### src/rtl/mem_port_arbiter.sv
// Arbitrates one single-port memory between instruction fetch and load/store,
// keeping one access in flight and steering the fixed-latency response to its owner.
module mem_port_arbiter #(
  parameter int ADDR_W       = 32,
  parameter int DATA_W       = 32,
  parameter int MEM_LAT      = 2,
  parameter int MAX_D_STREAK = 4
) (
  input  logic                  clk,
  input  logic                  rst,
  input  logic                  if_req,
  input  logic [ADDR_W-1:0]     if_addr,
  output logic                  if_gnt,
  output logic                  if_rvalid,
  output logic [DATA_W-1:0]     if_rdata,
  input  logic                  d_req,
  input  logic                  d_we,
  input  logic [ADDR_W-1:0]     d_addr,
  input  logic [DATA_W-1:0]     d_wdata,
  input  logic [DATA_W/8-1:0]   d_wstrb,
  output logic                  d_gnt,
  output logic                  d_rvalid,
  output logic [DATA_W-1:0]     d_rdata,
  output logic                  m_req,
  output logic                  m_we,
  output logic [ADDR_W-1:0]     m_addr,
  output logic [DATA_W-1:0]     m_wdata,
  output logic [DATA_W/8-1:0]   m_wstrb,
  input  logic [DATA_W-1:0]     m_rdata,
  output logic                  fsm_state
);

  localparam int LAT_W = (MEM_LAT > 1) ? $clog2(MEM_LAT) : 1;
  localparam int STK_W = $clog2(MAX_D_STREAK + 1);

  typedef enum logic {IDLE = 1'b0, BUSY = 1'b1} state_t;

  state_t             state_q;
  logic [LAT_W-1:0]   lat_cnt;
  logic               owner_d;
  logic [STK_W-1:0]   d_streak;

  logic grant_win;
  logic win_d;
  logic win_f;
  logic resp;

  // Handshake: a request is held until its gnt; gnt is the single-cycle accept,
  // and rvalid is a single-cycle pulse exactly MEM_LAT cycles after that accept.
  always_comb begin
    grant_win = !rst && (state_q == IDLE || lat_cnt == '0);
    win_d     = grant_win && d_req &&
                (!if_req || d_streak != STK_W'(MAX_D_STREAK));
    win_f     = grant_win && if_req && !win_d;
    resp      = !rst && state_q == BUSY && lat_cnt == '0;
  end

  assign if_gnt    = win_f;
  assign d_gnt     = win_d;
  assign if_rvalid = resp && !owner_d;
  assign d_rvalid  = resp && owner_d;
  assign if_rdata  = m_rdata;
  assign d_rdata   = m_rdata;
  assign fsm_state = state_q;

  always_comb begin
    m_req   = 1'b0;
    m_we    = 1'b0;
    m_addr  = '0;
    m_wdata = '0;
    m_wstrb = '0;
    if (win_d) begin
      m_req   = 1'b1;
      m_we    = d_we;
      m_addr  = d_addr;
      m_wdata = d_wdata;
      m_wstrb = d_wstrb;
    end else if (win_f) begin
      m_req   = 1'b1;
      m_addr  = if_addr;
    end
  end

  always_ff @(posedge clk) begin
    if (rst) begin
      state_q  <= IDLE;
      lat_cnt  <= '0;
      owner_d  <= 1'b0;
      d_streak <= '0;
    end else if (win_d || win_f) begin
      state_q <= BUSY;
      lat_cnt <= LAT_W'(MEM_LAT - 1);
      owner_d <= win_d;
      // The streak only grows while fetch is actually being held off.
      if (win_f || !if_req)
        d_streak <= '0;
      else if (d_streak != STK_W'(MAX_D_STREAK))
        d_streak <= d_streak + 1'b1;
    end else if (grant_win) begin
      state_q <= IDLE;
    end else begin
      lat_cnt <= lat_cnt - 1'b1;
    end
  end

endmodule
### config.mk
export PLATFORM = ihp-sg13g2
export DESIGN_NAME = mem_port_arbiter
export DESIGN_NICKNAME = d
export VERILOG_FILES = /design/src/rtl/mem_port_arbiter.sv
export SDC_FILE = /design/constraint.sdc
export NUM_CORES = 1
export LEC_CHECK = 0
export ABC_AREA = 1
export BUFFER_PORTS_ARGS = -buffer_cell sg13g2_buf_2
export CELL_PAD_IN_SITES_DETAIL_PLACEMENT = 0
export CELL_PAD_IN_SITES_GLOBAL_PLACEMENT = 1
export CORE_ASPECT_RATIO = 0.5
export CORE_MARGIN = 24
export CORE_UTILIZATION = 17
export DETAILED_ROUTE_END_ITERATION = 10
export GPL_ROUTABILITY_DRIVEN = 0
export HOLD_SLACK_MARGIN = 0.02
export PLACE_DENSITY_LB_ADDON = 0.3
export SLEW_MARGIN = 20
export SYNTH_ARGS = -nofsm -noshare
export SYNTH_HDL_FRONTEND = slang
export SYNTH_SLANG_ARGS = --single-unit
### constraint.sdc
create_clock -name clk -period 1.8 [get_ports clk]
set_clock_uncertainty 0.15 [all_clocks]
set_input_delay 0.09 -clock clk [delete_from_list [all_inputs] [get_ports clk]]
set_output_delay 0.09 -clock clk [all_outputs]
set_load 0.02 [all_outputs]
==> run_results.csv, run 1 <==
group,metric,value,unit
outcome,status,"complete, no violations",
worst_setup_path,critPathArrivalTime,1390,ps
route,wl_per_cell,27.9,um
sta,tightest_slew,165,ps
sta,final-setup-viol-count,0,
cells_and_area,layout_common_cells,"181 x buf_2, 41 x nand2_1, 38 x inv_1, 38 x nor2b_1, 32 x o21ai_1",
route,totalWireLength,10800,um
synth,postSynthCellCount,254,
floorplanning,fp.dieW,213,um
sta,slew_violations,0,
worst_setup_path,regToRegEndpoint,"d_streak[2]",
route,drt-vias-per-instance,4.58,
worst_setup_path,reg2reg_slack,610,ps
cells_and_area,syn_to_final_growth,53.6,%
grt,antenna_found_initial,0,
min_path,whs_endpoint,"if_rdata[31]",
worst_setup_path,cp-end-kind,"primary output",
synth,synth_top_area_share,20.0,%
worst_setup_path,critPathKind,"input pin to primary output",
grt,grt_pass1_vias,1730,
clock_tree,cts_buffers,3,
synth,yosysWarnings,1,
grt,grt_pass1_wl,14400,um
synth,synth_area,0.00232,sq mm
route,drtAntennaViolNets,0,
clock_tree,insertion_delay,120,ps
min_path,hp-class,"input pin to primary output",
sta,drv_fanout,0,
floorplanning,chipHeight,131,um
worst_setup_path,r2r_start,"lat_cnt",
route,drt_pass1_iterations,4,
clock_tree,clkSinkCount,6,
sta,tns,0,ps
worst_setup_path,start_kind,"input pin",
floorplanning,taps,0,
route,initialDrtViolationCount,95,
floorplanning,start_util,17.7,%
synth,synthTopCellsByArea,"buf_1 20%, nor2b_1 15%, nand2_1 13%",
grt,grt_max_degree,9,
sta,max_freq,613,MHz
cells_and_area,finalInstanceArea,0.00356,sq mm
clock_tree,cts-root-buf,"buf_8",
worst_setup_path,worstPathMaxFanout,8,
route,drc,0,
sta,hold_violations,0,
grt,grt_usage,4.77,%
min_path,worst_hold_path.num_cells,0,
grt,gr-total-overflow,0,
clock_tree,htreeDepth,1,
cells_and_area,final_common_cell,"buf_2",
sta,rsz0062_at_grt,"no",
clock_tree,cts_buffer_depth,2,
synth,avgSynthCellArea,9.12,sq um
cells_and_area,antenna_cells,0,
synth,synth_top_cell_by_area,"buf_1",
pwr,leakagePower,606,nW
sta,post-route-period-util,90.6,%
floorplanning,rows,21,
min_path,worstHoldStart,"m_rdata[31]",
pwr,vdd_drop_max,0.715,mV
synth,seq_area_frac_synth,12.7,%
floorplanning,core,0.0131,sq mm
placed_design,port_buffers,179,
clock_tree,cts_tree,"done",
cells_and_area,nets,527,
floorplanning,io_pins,276,
pwr,powerDensity,183,mW/mm^2
floorplanning,dieArea,0.0278,sq mm
pwr,total_power,652,uW
synth,synth_seq_cells,6,
placed_design,place_area,0.00345,sq mm
worst_setup_path,cp.required,1560,ps
sta,post-route-min-period,1630,ps
synth,synthDistinctLibCells,18,
job,maxCapViolations,0,
route,vias,1778,
worst_setup_path,reg2reg_depth,9,
cells_and_area,drive_above_1_share,49.7,%
sta,slew_headroom,93.4,%
placed_design,place_hpwl,9960,um
==> metal layers <==
metal   wire [um]  vias up  GRT usage (%)
Metal1          -      962              -
Metal5          0        -              0
Metal4        243        0         0.0627
Metal3       3470       30           5.54
Metal2       7100      786           14.5
==> critical path, stage by stage <==
cell,delay [ps]
dlygate4sd3_1,360
buf_2,110
inv_2,50
nand3_1,100
nor2_2,110
buf_1,170
buf_1,150
nand2_1,70
o21ai_1,50
buf_2,130
==> stage by stage <==
stage / worst slack, ps / hold slack, ps / instances / util (%)
floorplan: 674 / -7.28 / 259 / -
global placement: 474 / 30.1 / 381 / 26.4
detailed placement: 445 / 30.1 / 381 / 26.4
CTS: 56.0 / 30.1 / 385 / 27.0
global route: 33.9 / 30.2 / 388 / 27.2
finish: 169 / 30.0 / 388 / 27.2
==> registers in the layout, summed over array words and instances, names as in the netlist <==
name / count
d_streak: 3
fsm_state: 1
lat_cnt: 1
owner_d: 1
==> worst max-delay path by stage <==
stage | from | to | slack, ps
floorplan | fsm_state | m_addr[10] | 670
global placement | rst | m_addr[13] | 470
detailed placement | rst | m_addr[11] | 440
CTS | rst | m_addr[11] | 60
global route | rst | m_wdata[18] | 30
finish | rst | m_addr[18] | 170
==> layout make-up <==
type                    instances  area [sq um]
repair buffers                201          1800
fillers                       978          9510
multi-input cells             131          1130
clock buffers                   3          70.8
inverters                      41           229
flip-flops and latches          6           294
tie cells                       6          43.5
==> power by group <==
| group | internal, mW | switching (mW) |
|---|---|---|
| Clock | 0.122 | 0.0359 |
| Combinational | 0.146 | 0.156 |
| Sequential | 0.188 | 0.00318 |
==> cells by family (layout without fill, tap and decap cells) <==
kind of cell	count (synthesis)	in the layout	synth area share, %
buf+inv	116	245	38.4
simple gates	94	94	34.1
compound gates	37	37	14.5
other cells	1	6	0.313
flops	6	6	12.7
==> Yosys cell counts, drive strengths merged <==
library cell,count
nand4,1
buf,75
inv,41
a21oi,5
nand3,3
nor4,2
o21ai,32
dfrbpq,6
nor2b,38
nor2,5
tiehi,1
nand2,44
nor3,1
==> what timing repair did <==
| action | 4_1_cts | 5_1_grt |
|---|---|---|
| endpoints found under the hold margin | 5 | 0 |
| setup buffers | 0 | 3 |
| setup endpoints to repair | 0 | 41 |
| hold buffers | 1 | 0 |
| resized for setup | 0 | 2 |
Power figures use the tool's default switching activity.
==> inputs of run 2 (changes only) <==
RECOVER_POWER = 100   (was default)
==> run 2 against run 1 <==
Register-to-register slack worse by 70 ps. Fmax down 0.95%. Hold slack unchanged. Utilization down 0.85 points. Largest power group unchanged. Highest routed layer unchanged.
==> run_results.csv, run 2 (same netlist as run 1, synthesis figures left out) <==
group,metric,value,unit
sta,hold_violations,0,
cells_and_area,nFillCells,1015,
outcome,status,"complete, no violations",
clock_tree,cts_buffer_depth,2,
worst_setup_path,reg2reg_slack,540,ps
route,metal3WireLength,3450,um
clock_tree,htreeDepth,1,
route,totalWireLength,10700,um
sta,post-route-min-period,1650,ps
floorplanning,fp.dieW,213,um
pwr,total_power,636,uW
floorplanning,chipHeight,131,um
grt,antenna_found_initial,0,
sta,fin_ws,153,ps
sta,rsz0062_at_grt,"no",
floorplanning,core,0.0131,sq mm
cells_and_area,nets,527,
cells_and_area,drive_above_1_share,34.3,%
sta,slew_violations,0,
route,initialDrtViolationCount,72,
worst_setup_path,start_kind,"input pin",
sta,tns,0,ps
job,maxCapViolations,0,
route,wl_metal4,209,um
worst_setup_path,cp-startpoint,"rst",
worst_setup_path,critPathArrivalTime,1410,ps
cells_and_area,largest_reg_flops,3,
placed_design,port_buffers,179,
clock_tree,cts_tree,"done",
sta,drv_fanout,0,
cells_and_area,finish.utilization,26.4,%
route,drt_pass1_iterations,4,
cells_and_area,syn_to_final_growth,48.9,%
clock_tree,cts_buffers,3,
route,drtAntennaViolNets,0,
floorplanning,io_pins,276,
worst_setup_path,worstPathMaxFanout,8,
route,drt-vias-per-instance,4.54,
placed_design,dp_worst_setup_slack,445,ps
clock_tree,cts-root-buf,"buf_8",
cells_and_area,largest-register,"d_streak",
placed_design,place_hpwl,9960,um
grt,grt_pass1_vias,1730,
cells_and_area,final_common_cell,"buf_2",
clock_tree,insertion_delay,120,ps
worst_setup_path,cp-end-kind,"primary output",
sta,slew_headroom,92.1,%
floorplanning,rows,21,
route,route.layer.metal2.wl,7090,um
min_path,hp-class,"input pin to primary output",
worst_setup_path,cp.required,1560,ps
cells_and_area,antenna_cells,0,
sta,tightest_slew,198,ps
worst_setup_path,critPathKind,"input pin to primary output",
grt,gr-total-overflow,0,
cells_and_area,stdcell_count,388,
floorplanning,start_util,17.7,%
route,top_layer,"Metal4",
sta,post-route-period-util,91.5,%
cells_and_area,layout_common_cells,"122 x buf_2, 78 x buf_1, 41 x nand2_1, 38 x inv_1, 38 x nor2b_1",
min_path,worstHoldStart,"m_rdata[31]",
floorplanning,dieArea,0.0278,sq mm
sta,max_freq,607,MHz
sta,final-setup-viol-count,0,
pwr,leakagePower,605,nW
route,wl_per_cell,27.7,um
pwr,vdd_drop_max,0.702,mV
placed_design,dpl.cell_count,381,
pwr,powerDensity,184,mW/mm^2
route,drc,0,
grt,grt_pass1_wl,14400,um
floorplanning,taps,0,
worst_setup_path,r2r_start,"d_streak[0]",
grt,grt_max_degree,9,
sta,fin_hold_ws,30.0,ps
cells_and_area,finalInstanceArea,0.00345,sq mm
clock_tree,clkSinkCount,6,
placed_design,place_area,0.00345,sq mm
grt,grt_usage,4.77,%
route,vias,1760,
==> run 2: changes by cell type in the layout (fill, tap and decap cells not counted) <==
cell	previous run	this run
buf_1	19	78
buf_2	181	122
nor2_2	3	2
nor2_1	2	3
==> run 2: where the power goes <==
group          total (mW)  switching, mW  internal, mW
sequential          0.191        0.00311         0.188
clock               0.158         0.0359         0.122
combinational       0.287          0.155         0.132
total               0.636          0.194         0.442
==> run 2: critical path, cell delays in order <==
cell and delay [ps]:
dlygate4sd3_1 360, buf_2 110, inv_2 50, nand3_1 100, nor2_2 110, inv_2 90, buf_1 130, buf_1 150
nor2b_1 70, buf_1 140
==> run 2: repair_timing <==
action,4_1_cts,5_1_grt
setup buffers,0,3
gates resized for setup,0,2
endpoints found under the hold margin,5,0
endpoints found under the setup margin,0,41
hold buffers,1,0
==> run 2: per-layer routing <==
layer | GRT usage (%) | up-vias
Metal5 | 0 | -
Metal3 | 5.54 | 22
Metal4 | 0.0627 | 0
Metal1 | - | 962
Metal2 | 14.5 | 776
==> run 2: final cells by class <==
class / instances / area [sq um] / area share, %
Sequential cell: 6 / 294 / 8.52
Timing Repair Buffer: 201 / 1690 / 49.0
Tie cell: 6 / 43.5 / 1.26
Inverter: 41 / 229 / 6.63
Clock buffer: 3 / 70.8 / 2.05
Multi-Input combinational cell: 131 / 1120 / 32.6
==> run 2: worst paths after layout <==
check,endpoint,cells after the start
worst max-delay path,m_wdata[10],10
worst max register to register,d_streak[2],10
worst min-delay path,if_rdata[31],0
worst min register to register,d_streak[2],2
==> inputs of run 3 (changes only) <==
MAX_ROUTING_LAYER = Metal4   (was default)
PLACE_DENSITY = 0.84   (was default)
PLACE_DENSITY_LB_ADDON = default   (was 0.3)
==> run 3 against run 2 <==
Critical path depth unchanged. Clock power barely moved. First-iteration DRC count up 44%. Routed wire length fell by 6.8%. Sequential cell count is the same. Die area is the same. Combinational power barely moved. Count of clock-buffer cells in the layout stayed put. Sequential power about the same. Critical path type unchanged. Largest cell class unchanged.
==> run_results.csv, run 3 (same netlist as run 1, synthesis figures left out) <==
group,metric,value,unit
sta,slew_violations,0,
worst_setup_path,cp-startpoint,"rst",
placed_design,place_hpwl,9290,um
route,drtAntennaViolNets,0,
placed_design,dpl.cell_count,377,
cells_and_area,stdcell_count,384,
floorplanning,chipHeight,131,um
route,drt-vias-per-instance,4.51,
sta,hold_violations,0,
cells_and_area,largest_reg_flops,3,
job,maxCapViolations,0,
clock_tree,cts-root-buf,"buf_8",
placed_design,place_area,0.00342,sq mm
worst_setup_path,path_depth,10,
sta,rsz0062_at_grt,"no",
cells_and_area,drive_above_1_share,38.3,%
worst_setup_path,start_kind,"input pin",
grt,grt_pass1_wl,13900,um
floorplanning,io_pins,276,
placed_design,dp_worst_setup_slack,444,ps
worst_setup_path,worstPathMaxFanout,8,
sta,post-route-min-period,1660,ps
grt,gr-total-overflow,0,
sta,fin_ws,135,ps
floorplanning,start_util,17.7,%
cells_and_area,finish.utilization,26.4,%
clock_tree,htreeDepth,1,
cells_and_area,nFillCells,982,
pwr,powerDensity,185,mW/mm^2
worst_setup_path,cp-end-kind,"primary output",
worst_setup_path,slowest_stage,"dlygate4sd3_1",
worst_setup_path,crit_end,"m_addr[17]",
worst_setup_path,crit_family,"buffers and inverters",
clock_tree,cts_tree,"done",
clock_tree,clkSinkCount,6,
cells_and_area,multi_input_area,0.00112,sq mm
worst_setup_path,cp.required,1560,ps
cells_and_area,largest-register,"d_streak",
worst_setup_path,regToRegEndpoint,"d_streak[2]",
floorplanning,rows,21,
worst_setup_path,path_cells,"dlygate4sd3_1 > buf_2 > inv_2 > nand3_1 > nor2_2 > buf_1 > buf_2 > nand2_1 > o21ai_1 > buf_1",
grt,grt_pass1_vias,1770,
floorplanning,dieArea,0.0278,sq mm
sta,post-route-period-util,92.5,%
min_path,hp-class,"input pin to primary output",
pwr,total_power,639,uW
route,drc,0,
cells_and_area,final_common_cell,"buf_2",
placed_design,port_buffers,179,
cells_and_area,layout_common_cells,"136 x buf_2, 60 x buf_1, 41 x nand2_1, 38 x inv_1, 38 x nor2b_1",
cells_and_area,syn_to_final_growth,48.7,%
sta,final-setup-viol-count,0,
pwr,vdd_drop_max,1.48,mV
worst_setup_path,critPathArrivalTime,1420,ps
floorplanning,taps,0,
route,initialDrtViolationCount,104,
worst_setup_path,reg2reg_depth,10,
worst_setup_path,critPathKind,"input pin to primary output",
sta,slew_headroom,91.9,%
pwr,leakagePower,611,nW
route,wl_per_cell,26.1,um
worst_setup_path,r2r_start,"d_streak[0]",
clock_tree,cts_buffers,3,
sta,tns,0,ps
route,drt_pass1_iterations,4,
sta,tightest_slew,203,ps
grt,antenna_found_initial,0,
clock_tree,cts_buffer_depth,2,
sta,max_freq,601,MHz
floorplanning,core,0.0131,sq mm
route,vias,1733,
cells_and_area,finalInstanceArea,0.00345,sq mm
grt,grt_usage,6.18,%
clock_tree,insertion_delay,120,ps
worst_setup_path,max_stage_delay,370,ps
cells_and_area,nets,523,
grt,grt_max_degree,9,
sta,fin_hold_ws,30.0,ps
route,totalWireLength,10000,um
worst_setup_path,crit_buf_inv,6,
worst_setup_path,reg2reg_slack,530,ps
sta,drv_fanout,0,
cells_and_area,ff_latch_area,294,sq um
cells_and_area,antenna_cells,0,
floorplanning,fp.dieW,213,um
outcome,status,"complete, no violations",
run 3: cell count changes in the layout (fill, tap and decap cells not counted), sizes merged:
cell,delta
buf,-4
run 3: power breakdown:
part           switching [mW]  internal, mW  total (mW)
Sequential            0.00304         0.188       0.191
Combinational           0.154         0.134       0.288
Clock                  0.0373         0.122       0.160
run 3: worst register-to-register path, stage delays in order (launching register included):
cell	delay (ps)
dfrbpq_1	190
inv_2	40
nand2_2	60
nor2_2	60
nor2_2	60
buf_1	130
nor2_1	190
inv_1	100
nand2_1	60
nand2_1	60
nor2_1	60
run 3: how the worst min path moves through the flow:
stage	start	endpoint	cells past startpoint
6_report	m_rdata[16]	d_rdata[16]	0
5_1_grt	m_rdata[29]	if_rdata[29]	0
4_1_cts	m_rdata[0]	d_rdata[0]	0
3_5_place_dp	m_rdata[0]	d_rdata[0]	0
3_3_place_gp	m_rdata[0]	d_rdata[0]	0
2_1_floorplan	rst	d_streak[0]	1
run 3: timing repair:
item	4_1_cts	5_1_grt
hold buffers	1	0
hold endpoints to repair	5	0
setup buffers	0	3
endpoints found under the setup margin	0	46
resized for setup	0	8
run 3: final cells by class:
cell class                 count  share of cell area [%]
timing repair buffer         197                    48.9
multi-input combinational    131                    32.6
sequential                     6                    8.53
inverter                      41                    6.64
clock buffer                   3                    2.05
tie                            6                    1.26
run 3: routing by layer:
| metal | global-route usage [%] | wire length [um] |
|---|---|---|
| Metal3 | 5.07 | 3020 |
| Metal5 | - | 0 |
| Metal4 | 0.0470 | 164 |
| Metal2 | 13.7 | 6830 |
